<file path="src/rtl/scp_alert_pkg.sv">
// scp_alert_pkg: shared state encodings, alert level codes and light patterns for the alert sequencer
package scp_alert_pkg;
  typedef enum logic [2:0] {
    ST_GREEN    = 3'd0,
    ST_YELLOW   = 3'd1,
    ST_RED      = 3'd2,
    ST_COOLDOWN = 3'd3
  } state_t;
  localparam logic [1:0] LVL_YELLOW = 2'd1;
  localparam logic [1:0] LVL_RED    = 2'd2;
  localparam logic [2:0] LIGHT_G = 3'b100;
  localparam logic [2:0] LIGHT_Y = 3'b010;
  localparam logic [2:0] LIGHT_R = 3'b001;
  function automatic logic [2:0] light_of(state_t s);
    return s == ST_GREEN ? LIGHT_G : s == ST_RED ? LIGHT_R : LIGHT_Y;
  endfunction
endpackage

</file>
<file path="src/rtl/scp_dwell_timer.sv">
// scp_dwell_timer: saturating tick counter with synchronous clear and asynchronous active-low reset
module scp_dwell_timer #(
  parameter int TW = 8
) (
  input  logic          clock,
  input  logic          rst_n,
  input  logic          clr,
  output logic [TW-1:0] count
);
  // count ticks in the current state, holding at all-ones
  always_ff @(posedge clock or negedge rst_n)
    if (!rst_n) count <= '0;
    else if (clr) count <= '0;
    else if (count != '1) count <= count + 1'b1;
endmodule

</file>
<file path="src/rtl/scp_alert_sequencer.sv">
// scp_alert_sequencer: one-hot containment light sequencer; SCP_ESC_COUNT_EN adds the esc_count output
module scp_alert_sequencer
  import scp_alert_pkg::*;
#(
  parameter int YELLOW_HOLD = 20,
  parameter int RED_HOLD    = 10,
  parameter int ESC_TIMEOUT = 40,
  parameter int TW          = 8
) (
  input  logic          clock,
  input  logic          rst_n,
  input  logic          alert_req,
  input  logic [1:0]    alert_lvl,
  input  logic          clear_req,
  input  logic          ack,
  output logic          green,
  output logic          yellow,
  output logic          red,
  output logic [2:0]    state,
  output logic [TW-1:0] timer,
  output logic          clear_pend
`ifdef SCP_ESC_COUNT_EN
  ,
  output logic [7:0]    esc_count
`endif
);
  localparam logic [TW-1:0] Y_LAST = TW'(YELLOW_HOLD - 1);
  localparam logic [TW-1:0] R_LAST = TW'(RED_HOLD - 1);
  localparam logic [TW-1:0] E_LAST = TW'(ESC_TIMEOUT - 1);
  state_t     st, st_nx;
  logic       acked, acked_nx, pend_nx, chg, up_y, up_r, clr;
  logic [2:0] lights;
  assign up_y = alert_req && alert_lvl == LVL_YELLOW;
  assign up_r = alert_req && alert_lvl == LVL_RED;
  assign clr  = clear_req && !alert_req;
  assign chg  = st_nx != st;
  assign state = st;
  assign {green, yellow, red} = lights;
  scp_dwell_timer #(.TW(TW)) u_timer (
    .clock(clock),
    .rst_n(rst_n),
    .clr  (chg),
    .count(timer)
  );
  // next state plus pending-clear and acknowledge flags, both dropped on any state change
  always_comb begin
    st_nx    = ST_GREEN;
    pend_nx  = clear_pend;
    acked_nx = acked;
    case (st)
      ST_GREEN: st_nx = up_r ? ST_RED : up_y ? ST_YELLOW : ST_GREEN;
      ST_YELLOW: begin
        pend_nx  = clear_pend | clr;
        acked_nx = acked | ack;
        st_nx    = up_r ? ST_RED :
                   (timer >= Y_LAST && (clr || clear_pend)) ? ST_GREEN :
                   (!acked && timer == E_LAST) ? ST_RED : ST_YELLOW;
      end
      ST_RED: begin
        pend_nx = clear_pend | clr;
        st_nx   = (timer >= R_LAST && (clr || clear_pend)) ? ST_COOLDOWN : ST_RED;
      end
      ST_COOLDOWN: st_nx = up_r ? ST_RED : up_y ? ST_YELLOW : timer == Y_LAST ? ST_GREEN : ST_COOLDOWN;
      default: st_nx = ST_GREEN;
    endcase
    if (st_nx != st) begin
      pend_nx  = 1'b0;
      acked_nx = 1'b0;
    end
  end
  // state register with lights registered from the next state so they are always one-hot
  always_ff @(posedge clock or negedge rst_n)
    if (!rst_n) begin
      st         <= ST_GREEN;
      clear_pend <= 1'b0;
      acked      <= 1'b0;
      lights     <= LIGHT_G;
    end else begin
      st         <= st_nx;
      clear_pend <= pend_nx;
      acked      <= acked_nx;
      lights     <= light_of(st_nx);
    end
`ifdef SCP_ESC_COUNT_EN
  // count entries into RED, saturating
  always_ff @(posedge clock or negedge rst_n)
    if (!rst_n) esc_count <= '0;
    else if (chg && st_nx == ST_RED && esc_count != 8'hff) esc_count <= esc_count + 8'd1;
`endif
endmodule

</file>
<file path="config.mk">
export PLATFORM = asap7
export DESIGN_NAME = scp_alert_sequencer
export DESIGN_NICKNAME = d
export VERILOG_FILES = /design/src/rtl/scp_alert_pkg.sv /design/src/rtl/scp_dwell_timer.sv /design/src/rtl/scp_alert_sequencer.sv
export SDC_FILE = /design/constraint.sdc
export NUM_CORES = 1
export LEC_CHECK = 0
export ABC_AREA = 1
export BUFFER_PORTS_ARGS = -buffer_cell BUFx2_ASAP7_75t_R
export CELL_PAD_IN_SITES_DETAIL_PLACEMENT = 0
export CELL_PAD_IN_SITES_GLOBAL_PLACEMENT = 1
export CORE_MARGIN = 2.5
export CORE_UTILIZATION = 40
export CORNER = WC
export CTS_CLUSTER_SIZE = 24
export DETAILED_ROUTE_END_ITERATION = 16
export PLACE_DENSITY_LB_ADDON = 0.12
export SLEW_MARGIN = 20
export SYNTH_ARGS = -nofsm -noshare
export SYNTH_HDL_FRONTEND = slang
export SYNTH_SLANG_ARGS = --single-unit
</file>
<file path="constraint.sdc">
# times in ps, capacitances in fF
create_clock -name clock -period 380 [get_ports clock]
set_clock_uncertainty 20 [all_clocks]
set_input_delay 19 -clock clock [delete_from_list [all_inputs] [get_ports clock]]
set_output_delay 19 -clock clock [all_outputs]
set_load 1 [all_outputs]
</file>
Word-level counts from Yosys, hierarchy flattened. Index checks and enable logic that the tools add are counted.

Register bits after elaboration: 16. Output and inout port bits: 15. Logic and storage cells: 53.

Add/sub/neg operators: 1. $lt $le $gt $ge: 2. Equal/unequal tests: 10. Muxes and demuxes: 18. Bitwise logic cells: 2. Reductions and logical operators: 15.

Operator list (number): 2-bit 2-to-1 mux (8); 8-bit 2-to-1 mux (2); 3-bit by 2-bit == test with 1-bit output (second input constant) (3); 8-bit by 1-bit adder with 8-bit output (second input constant) (1); 8-bit by 5-bit == test with 1-bit output (second input constant) (1); 8-bit by 6-bit == test with 1-bit output (second input constant) (1); 8-bit by 4-bit greater-or-equal comparator with 1-bit output (second input constant) (1); 8-bit by 5-bit greater-or-equal comparator with 1-bit output (second input constant) (1); 8-bit inequality test (second input constant) (1); 2-bit one-hot mux with 4 select lines (1); 1-bit logical AND (6); 3-bit logical NOT (2); 1-bit 2-to-1 mux (6); 2-bit nonzero test (3); 3-bit by 1-bit == test with 1-bit output (second input constant) (1); 3-bit 2-to-1 mux (1); 3-bit inequality test (1); 2-bit by 1-bit == test with 1-bit output (second input constant) (1); 2-bit == test (second input constant) (1); 1-bit logical NOT (2); 1-bit OR (2); 2-bit OR reduction (1); 1-bit logical OR (1).

Longest topological paths before layout. Gate-level depths: netlist of the first run.

Depth after elaboration: 10. Gate-level depth with buffers: 10. Gate-level depth less buffers: 9.

Cells and area by module. A second synthesis of the first run with hierarchy kept.

Cells, all modules: 119. Area, all modules: 16.388 um^2.

By module, submodules not included: scp_alert_sequencer (times used 1, cells an instance 73, area each 9.477 um^2); scp_dwell_timer (times used 1, cells an instance 46, area each 6.911 um^2).

Worst setup path after synthesis of the first run. OpenSTA, ideal clock, no wires.

Path kind: register -> register. From: reg u_timer.count[0]. To: reg acked. Arrival time: 362.3 ps. Data required time: 319.8 ps. Path slack: -42.6 ps. Cell stages (with the launch flop): 9. Buffers on the path: 0. Clock period less this slack: 422.6 ps. Path through: DFFASRHQNx1 NOR2x2 NAND2x2 NOR2x2 NAND3x1 NOR2x1 OAI21x1 NAND2x2 NOR3x1.

Longest elaborated chain between the ends: 8.

RTL lines: start: declaration (line scp_dwell_timer.sv:8) `output logic [TW-1:0] count`; start signal: assignment (line scp_dwell_timer.sv:14) `else if (count != '1) count <= count + 1'b1;`; parallel branches: the longest is 5 deep, another holds 8-bit by 5-bit greater-or-equal comparator with 1-bit output; 2-bit one-hot mux with 4 select lines * (line scp_alert_sequencer.sv:50) `case (st)`; 3-bit inequality test * (line scp_alert_sequencer.sv:66) `if (st_nx != st) begin`; 1-bit 2-to-1 mux / 2-bit nonzero test (equally long branches); end signal: assignment (line scp_alert_sequencer.sv:81) `acked <= acked_nx;`; end: declaration (line scp_alert_sequencer.sv:31) `logic acked, acked_nx, pend_nx, chg, up_y, up_r, clr;`.

Every way passes the cells marked *. A chain may end at the register's enable or synchronous reset.

Final worst setup path of the first run.
From: reg u_timer.count[7]. To: reg u_timer.count[1].

Longest elaborated chain between the ends: 8.

RTL lines: parallel branches: the longest is 8 deep, another holds 8-bit by 5-bit greater-or-equal comparator with 1-bit output.

Parallel ways; which one is timed is not known.

==> flow_metrics.env, run 1 <==
export IMPL_reg2reg_depth=7
export IMPL_portBuffers=20
export IMPL_nets=218
export IMPL_crit_fanout=5
export IMPL_clock_latency_ps=64
export IMPL_violations="negative setup slack"
export IMPL_grt_use_m4_pct=1.88
export IMPL_die_x_um=11.6
export IMPL_postSynth_asyncResetShare_pct=100
export IMPL_path_buf_inv=0
export IMPL_grt_setup_unrepaired="true"
export IMPL_grt_overflow=0
export IMPL_p_sw_share_pct=46.4
export IMPL_syn_inst=134
export IMPL_syn_area_per_cell_sq_um=0.132
export IMPL_period_needed_ps=424
export IMPL_vias_per_cell=5.30
export IMPL_synth_ff_type="DFFASRHQNx1"
export IMPL_diodes=0
export IMPL_drc=0
export IMPL_post_dp_hpwl_um=307
export IMPL_cts_sinks=14
export IMPL_busiest_layer="M2"
export IMPL_die_height_um=11.6
export IMPL_reg2reg_to="u_timer.count[1]"
export IMPL_rows=23
export IMPL_drt_pass1_iter_count=4
export IMPL_ys_types=26
export IMPL_worst_pin_slew_ps=102
export IMPL_slew_headroom_pct=68.1
export IMPL_grt_pass1_vias=1350
export IMPL_critPathLaunch="u_timer.count[7]"
export IMPL_num_vias=1358
export IMPL_totalWireLength_um=396
export IMPL_ant_nets=0
export IMPL_slew_violations=0
export IMPL_worst_setup_path_start_kind="register"
export IMPL_die_area_sq_um=136
export IMPL_max_stage_delay_ps=115
export IMPL_drv_cap=0
export IMPL_cp_cell_sequence="NAND2x2, NOR3x1, NAND3x1, NOR2x1, OAI21x1, NAND2x2, NOR3x1"
export IMPL_area_growth_pct=40.4
export IMPL_max_clock_path_buffers=2
export IMPL_grtUsagem3_pct=7.12
export IMPL_comb_power_share_pct=70.4
export IMPL_clock_root_buffer="BUFx2"
export IMPL_fin_setup_tns_ps=-455
export IMPL_worstPathRequired_ps=392
export IMPL_pre_cts_ws_ps=-50.5
export IMPL_grt_pass1_wl_um=638
export IMPL_crit_family="simple AND/OR/NAND/NOR gates"
export IMPL_cp_slowest_cell="DFFASRHQNx1"
export IMPL_crit_arrival_ps=436
export IMPL_start_util_pct=43.2
export IMPL_fin_crit_sh_pct=112
export IMPL_endpoint="u_timer.count[1]"
export IMPL_finalSetupViolations=14
export IMPL_leakage_nw=303
export IMPL_synthesis_area_sq_um=17.7
export IMPL_grt_max_degree=15
export IMPL_ys_warn_count=1
export IMPL_clkTransAtPathRegs_ps=43
export IMPL_reg2reg_from="u_timer.count[7]"
export IMPL_end_kind="register"
export IMPL_vdd_drop_max_mv=2.94
export IMPL_cts_made_buffers=3
export IMPL_rrSetupSlack_ps=-44
export IMPL_hp_class="in2async"
export IMPL_max_freq_ghz=2.36
export IMPL_io_pin_count=22
export IMPL_use_m2_pct=7.79
export IMPL_routabilityCongestion=0.515
export IMPL_p_seq_share_pct=19.6
export IMPL_finalHoldViolCount=0
export IMPL_internal_power_mw=0.131
export IMPL_yosysSeqAreaShare_pct=30.0
export IMPL_p_per_area_nw_per_um2=9900
export IMPL_cts_tree="done"
export IMPL_grt_use_total_pct=3.66
export IMPL_core_sq_um=40.9
export IMPL_ys_ff_latch=14
export IMPL_clockPowerShare_pct=10.1
export IMPL_status="complete, but fails checks"
export IMPL_htreeDepth=1
export IMPL_drtIter0Drc=11
export IMPL_cp_num_cells=7
export IMPL_setup_ws_ps=-44.0
export IMPL_fillers=245
export IMPL_wl_per_cell_um=1.55
export IMPL_layout_drive_gt1_share_pct=44.3
export IMPL_p_sw_mw=0.114
export IMPL_path_class="reg2reg"
## how the worst min path moves through the flow
stage               cells after the start   from                to
detailed placement                      1  rst_n        clear_pend
finish                                  4  rst_n        clear_pend
global placement                        1  rst_n  u_timer.count[3]
global route                            4  rst_n        clear_pend
CTS                                     4  rst_n        clear_pend
floorplan                               0  rst_n         lights[2]
## cells in the final DEF, fill, tap and decap left out, types with 2 or more instances in the layout
| cell type | n |
|---|---|
| NOR2x1 | 18 |
| AO21x1 | 3 |
| NAND3x1 | 5 |
| DFFASRHQNx1 | 14 |
| NAND2x1 | 14 |
| NOR3x1 | 12 |
| NOR2x2 | 4 |
| AOI21x1 | 8 |
| BUFx2 | 53 |
| INVx2 | 2 |
| OAI21x1 | 10 |
| INVx1 | 16 |
| AND2x2 | 4 |
| BUFx6f | 5 |
| INVx4 | 2 |
| INVx5 | 3 |
| BUFx3 | 9 |
| NAND2x2 | 6 |
| NOR3x2 | 2 |
| TIEHIx1 | 14 |
## cells by family (layout without fill, tap and decap cells)
logic type | count (synthesis) | after routing | synth area share (%)
buffers and inverters | 30 | 91 | 12.3
AOI/OAI and AO/OA | 22 | 22 | 13.9
and+or+nand+nor | 66 | 68 | 43.2
other | 2 | 15 | 0.495
DFF | 14 | 14 | 30.0
## state kept, by name, summed over array words and instances (netlist names)
name,count
u_timer.count,8
clear_pend,1
lights,2
acked,1
state,2
## power by group through the flow
stage | registers [mW] | clock network (mW) | logic [mW]
floorplan | 0.0517 | 0 | 0.113
global placement | 0.0495 | 0 | 0.151
detailed placement | 0.0496 | 0 | 0.152
CTS | 0.0482 | 0.0249 | 0.166
global route | 0.0487 | 0.0259 | 0.182
finish | 0.0481 | 0.0247 | 0.173
## routing by layer
metal	share of wire, %	vias up	wire length (um)
M1	-	550	-
M3	49	56	194
M6	0	0	0
M2	37	738	148
M5	2.5	0	10
M7	0	-	0
M4	11	14	42
## tightest hold or removal path, stage by stage
cell   delay (ps)
BUFx2          19
BUFx2          23
BUFx2          23
BUFx2          56
## synth_stat cells (2+ instances only)
master	number	area, sq um
BUFx2	2	0.146
BUFx6f	2	0.292
NAND3x1	5	0.802
DFFASRHQNx1	14	5.31
NOR2x2	3	0.437
INVx1	18	0.787
AOI21x1	8	0.933
AND2x2	4	0.350
NOR2x1	19	1.66
NAND2x1	15	1.31
INVx5	3	0.306
OAI21x1	10	1.17
NOR3x1	12	1.92
NAND2x2	4	0.583
INVx4	2	0.175
AO21x1	3	0.262
## through the flow
| step | total power [mW] | cells | utilization [%] | cell area, sq um | hold slack [ps] |
|---|---|---|---|---|---|
| 2_1_floorplan | 0.165 | 147 | - | 18.3 | -43.8 |
| 3_3_place_gp | 0.201 | 238 | 56.0 | 22.9 | 16.8 |
| 3_5_place_dp | 0.202 | 238 | 56.0 | 22.9 | 18.4 |
| 4_1_cts | 0.239 | 254 | 59.8 | 24.5 | 5.15 |
| 5_1_grt | 0.257 | 256 | 60.7 | 24.8 | 4.91 |
| 6_report | 0.246 | 256 | 60.7 | 24.8 | 2.63 |
## final cells by class
cell class | instances | area (sq um) | area share [%]
Inverter | 23 | 1.30 | 5.23
Tie cell | 15 | 0.656 | 2.64
Multi-Input combinational cell | 90 | 10.7 | 42.9
Clock buffer | 4 | 0.394 | 1.59
Sequential cell | 14 | 5.31 | 21.4
Timing Repair Buffer | 64 | 5.16 | 20.8
Tap cell | 46 | 1.34 | 5.41
## timing repair
item                       CTS  global route
setup buffers                5             2
gates cloned                 2             0
hold endpoints to repair    15             0
hold buffers                 5             0
setup endpoints to repair   14            14
pin swaps                   10            15
gates resized for setup      3             5
Power figures use the tool's default switching activity.
==> run 2: changes to the inputs <==
Settings changed: CORE_ASPECT_RATIO set to 0.6.
==> run 2 against run 1 <==
Against the previous run:
- the run still ends with negative setup slack unresolved
- power fell by 11%
- largest power group unchanged
- die area is 1.6% higher
- maximum frequency shrank 0.32%
- highest routed layer unchanged
- critical endpoint is now acked
- register-to-register slack is essentially flat
- cell count decreased by 6.6%
- clock-buffer cell count fell by 1
- combinational power fell by 12%
- clock power is 34% lower
- via count fell by 6.6%
==> flow_metrics.env, run 2 (same netlist as run 1, synthesis figures left out) <==
export IMPL_leakage_nw=286
export IMPL_diodes=0
export IMPL_largest_reg_flops=8
export IMPL_grt_pass1_wl_um=615
export IMPL_cts_tree="done"
export IMPL_portBuffers=20
export IMPL_end_kind="register"
export IMPL_clock_latency_ps=61
export IMPL_grt_pass1_vias=1240
export IMPL_worst_pin_slew_ps=113
export IMPL_clkTransAtPathRegs_ps=36
export IMPL_final_area_sq_um=23.5
export IMPL_cp_cell_sequence="NOR2x2, NAND2x2, NOR2x2, NAND3x1, NOR2x1, OAI21x1, NAND2x2, NOR3x1"
export IMPL_vias_per_cell=5.31
export IMPL_start_util_pct=42.6
export IMPL_ant_nets=0
export IMPL_rows=18
export IMPL_cp_slowest_cell="DFFASRHQNx1"
export IMPL_drc=0
export IMPL_wl_m4_um=55
export IMPL_final_cell_mix="BUFx2, NOR2x1, INVx1, NAND2x1"
export IMPL_highest_layer="M5"
export IMPL_period_needed_ps=425
export IMPL_p_per_area_nw_per_um2=9330
export IMPL_pre_cts_ws_ps=-55.5
export IMPL_worstPathRequired_ps=389
export IMPL_hp_class="in2reg"
export IMPL_wl_m2_um=162
export IMPL_fillers=252
export IMPL_worst_setup_path_start_kind="register"
export IMPL_io_pin_count=22
export IMPL_path_buf_inv=0
export IMPL_setup_ws_ps=-45.3
export IMPL_dr_wl_m3_um=143
export IMPL_max_stage_delay_ps=109
export IMPL_path_class="reg2reg"
export IMPL_max_clock_path_buffers=2
export IMPL_crit_arrival_ps=434
export IMPL_cts_sinks=14
export IMPL_layout_drive_gt1_share_pct=42.4
export IMPL_routabilityCongestion=0.544
export IMPL_core_sq_um=41.5
export IMPL_drt_pass1_iter_count=2
export IMPL_finalPower_mw=0.219
export IMPL_grt_setup_unrepaired="true"
export IMPL_clock_root_buffer="BUFx2"
export IMPL_num_vias=1269
export IMPL_hold_ws_ps=3.57
export IMPL_drv_cap=0
export IMPL_cts_made_buffers=3
export IMPL_violations="negative setup slack"
export IMPL_finalHoldViolCount=0
export IMPL_grt_use_total_pct=3.55
export IMPL_slew_violations=0
export IMPL_crit_family="simple AND/OR/NAND/NOR gates"
export IMPL_seqCellArea_sq_um=5.31
export IMPL_htreeDepth=1
export IMPL_vdd_drop_max_mv=2.59
export IMPL_fin_crit_sh_pct=112
export IMPL_grt_overflow=0
export IMPL_totalWireLength_um=375
export IMPL_max_freq_ghz=2.35
export IMPL_wl_per_cell_um=1.57
export IMPL_grt_max_degree=15
export IMPL_crit_fanout=8
export IMPL_die_height_um=10.1
export IMPL_nets=212
export IMPL_slew_headroom_pct=64.8
export IMPL_post_dp_hpwl_um=316
export IMPL_top_register="u_timer.count"
export IMPL_die_area_sq_um=138
export IMPL_drtIter0Drc=31
export IMPL_status="complete, but fails checks"
export IMPL_die_x_um=13.6
export IMPL_layout_commonest_cell="BUFx2"
export IMPL_area_growth_pct=33.1
export IMPL_finalSetupViolations=13
export IMPL_multi_input_area_sq_um=10.3
export IMPL_post_dp_cell_area_sq_um=22.2
==> run 2: cell count changes in the layout (fill, tap and decap cells not counted), sizes merged <==
cell / delta
NOR3: -1
BUF: -6
==> run 2: tightest hold or removal path, delay by kind of cell <==
kind                   cells  cell delay [ps]
buffers and inverters      2               51
AOI/OAI and AO/OA          1               18
and+or+nand+nor            1               20
==> run 2: where the power goes <==
group,internal [mW],switching (mW)
Sequential,0.0423,0.00911
Combinational,0.0660,0.0855
Clock,0.00634,0.00990
==> run 2: per-stage QoR <==
stage	std cells	util (%)	TNS (ps)
final	239	56.7	-500
after floorplan	147	-	-487
after global routing	239	56.7	-730
after CTS	238	56.4	-501
after global placement	224	53.5	-591
after detailed placement	224	53.5	-647
==> run 2: layout make-up <==
cell class              instances  area share [%]
inverters                      23            5.58
clock buffers                   3           0.930
repair buffers                 59            19.8
multi-input cells              89            43.8
flip-flops and latches         14            22.6
tie cells                      15            2.79
well taps                      36            4.46
==> run 2: path summary, 6_finish.rpt <==
path | start | end | slack, ps | cells after the start
setup / recovery | u_timer.count[1] | acked | -45 | 8
hold / removal | ack | acked | 4 | 4
setup reg to reg | u_timer.count[1] | acked | -45 | 8
hold reg to reg | acked | acked | 95 | 3
max in group asynchronous | rst_n | lights[2] | 273 | 4
min in group asynchronous | rst_n | u_timer.count[2] | 6 | 4
==> run 2: what timing repair did <==
action | in CTS | in global routing
hold buffers | 4 | 0
gates cloned | 1 | 0
pin swaps | 4 | 5
setup buffers | 6 | 1
gates resized for setup | 7 | 3
hold endpoints to repair | 15 | 0
endpoints found under the setup margin | 14 | 15
==> run 2: routing by layer <==
layer	track usage, %	up-vias
M1	-	536
M2	9.18	656
M3	5.40	65
M4	1.58	12
M5	1.31	0
M6	0	0
M7	0	-
==> run 3: changes to the inputs <==
Settings changed: MAX_ROUTING_LAYER set to M5.
==> run 3 against run 2 <==
Against the previous run:
- the flow still finishes with violations (negative setup slack)
- global-route usage rose by 0.87 points
- sequential cell count did not move
- combinational power rose by 11%
- cell count rose by 4.2%
- core utilization rose by 3.0 points
==> flow_metrics.env, run 3 (same netlist as run 1, synthesis figures left out) <==
export IMPL_status="complete, but fails checks"
export IMPL_violations="negative setup slack"
export IMPL_post_route_util_pct=59.7
export IMPL_start_util_pct=42.6
export IMPL_highest_layer="M5"
export IMPL_num_vias=1291
export IMPL_end_kind="register"
export IMPL_cp_cell_sequence="NOR2x2, NAND2x2, NOR2x2, NAND3x1, NOR2x1, OAI21x1, NAND2x2, BUFx6f, NOR3x1"
export IMPL_clock_root_buffer="BUFx2"
export IMPL_max_stage_delay_ps=114
export IMPL_worst_setup_path_start_kind="register"
export IMPL_final_cell_mix="BUFx2, NOR2x1, INVx1"
export IMPL_crit_arrival_ps=440
export IMPL_finalHoldViolCount=0
export IMPL_totalWireLength_um=373
export IMPL_grt_max_degree=15
export IMPL_vias_per_cell=5.18
export IMPL_ant_nets=0
export IMPL_io_pin_count=22
export IMPL_largest_reg_flops=8
export IMPL_drc=0
export IMPL_cts_sinks=14
export IMPL_grt_pass1_vias=1225
export IMPL_dr_wl_m3_um=140
export IMPL_worst_pin_slew_ps=110
export IMPL_top_register="u_timer.count"
export IMPL_routabilityCongestion=0.597
export IMPL_post_dp_cell_area_sq_um=22.7
export IMPL_layout_commonest_cell="BUFx2"
export IMPL_cts_made_buffers=3
export IMPL_grt_pass1_wl_um=595
export IMPL_die_height_um=10.1
export IMPL_grt_overflow=0
export IMPL_wl_per_cell_um=1.50
export IMPL_max_clock_path_buffers=2
export IMPL_p_per_area_nw_per_um2=9850
export IMPL_setup_ws_ps=-49.0
export IMPL_drtIter0Drc=42
export IMPL_slew_headroom_pct=65.6
export IMPL_max_freq_ghz=2.33
export IMPL_cts_tree="done"
export IMPL_crit_fanout=6
export IMPL_clkTransAtPathRegs_ps=42
export IMPL_post_dp_hpwl_um=330
export IMPL_hp_class="in2async"
export IMPL_portBuffers=20
export IMPL_reg2reg_depth=9
export IMPL_worstPathRequired_ps=391
export IMPL_drv_cap=0
export IMPL_area_growth_pct=40.2
export IMPL_core_sq_um=41.5
export IMPL_rows=18
export IMPL_fin_setup_tns_ps=-464
export IMPL_clock_latency_ps=64
export IMPL_htreeDepth=1
export IMPL_diodes=0
export IMPL_cp_slowest_cell="DFFASRHQNx1"
export IMPL_wl_m2_um=169
export IMPL_die_x_um=13.6
export IMPL_path_class="reg2reg"
export IMPL_final_area_sq_um=24.8
export IMPL_wl_m4_um=46
export IMPL_vdd_drop_max_mv=3.30
export IMPL_cp_num_cells=9
export IMPL_period_needed_ps=429
export IMPL_slew_violations=0
export IMPL_finalSetupViolations=13
export IMPL_hold_ws_ps=2.24
export IMPL_grt_use_total_pct=4.42
export IMPL_drt_pass1_iter_count=3
export IMPL_fin_crit_sh_pct=113
export IMPL_leakage_nw=320
export IMPL_crit_family="simple AND/OR/NAND/NOR gates"
export IMPL_nets=221
export IMPL_path_buf_inv=1
export IMPL_grt_setup_unrepaired="true"
export IMPL_layout_drive_gt1_share_pct=46.5
export IMPL_die_area_sq_um=138
## run 3: cell count changes in the layout (fill, tap and decap cells not counted), sizes merged
cell,change
NAND2,-1
BUF,+11
## run 3: power by group
group	switching (mW)	total [mW]	internal [mW]	leakage, nW
Clock	0.0110	0.0242	0.0132	6.13
Sequential	0.00928	0.0515	0.0422	30.0
Combinational	0.0882	0.168	0.0799	284
## run 3: worst reg2reg max path: stages (launching register included)
cell and delay [ps]:
DFFASRHQNx1 114, NOR2x2 44, NAND2x2 34, NOR2x2 24
NAND3x1 26, NOR2x1 26, OAI21x1 29, NAND2x2 22
BUFx6f 35, NOR3x1 23
## run 3: timing repair
item	in CTS	in global routing
hold buffers	5	0
hold endpoints to repair	15	0
endpoints found under the setup margin	14	14
pin swaps	8	2
resized for setup	5	3
setup buffers	11	0
## run 3: area by class of cell
cell class	instances	area, sq um
clock buffers	4	0.394
inverters	23	1.31
flip-flops and latches	14	5.31
well taps	36	1.05
fillers	213	16.7
repair buffers	69	5.69
multi-input cells	88	10.4
tie cells	15	0.656
## run 3: worst paths after layout
| check | startpoint | endpoint | slack (ps) |
|---|---|---|---|
| worst min register to register | acked | acked | 120 |
| worst max-delay path | u_timer.count[1] | clear_pend | -49 |
| worst min-delay path | rst_n | u_timer.count[7] | 2 |
| min in group clock | ack | acked | 24 |
| worst max register to register | u_timer.count[1] | clear_pend | -49 |
| max in group asynchronous | rst_n | lights[2] | 274 |
## run 3: metal layers
metal  vias up  track usage [%]
M1         553                -
M2         674             8.60
M3          53             5.17
M4          11             1.40
M5           0             1.52
M6           0                -
M7           -                -
## run 3: stage by stage
step | setup WS [ps] | instances | power, mW
finish | -49.0 | 249 | 0.244
detailed placement | -59.6 | 229 | 0.205
floorplan | -41.2 | 147 | 0.165
CTS | -48.5 | 249 | 0.246
global placement | -52.3 | 229 | 0.204
global route | -63.0 | 249 | 0.254
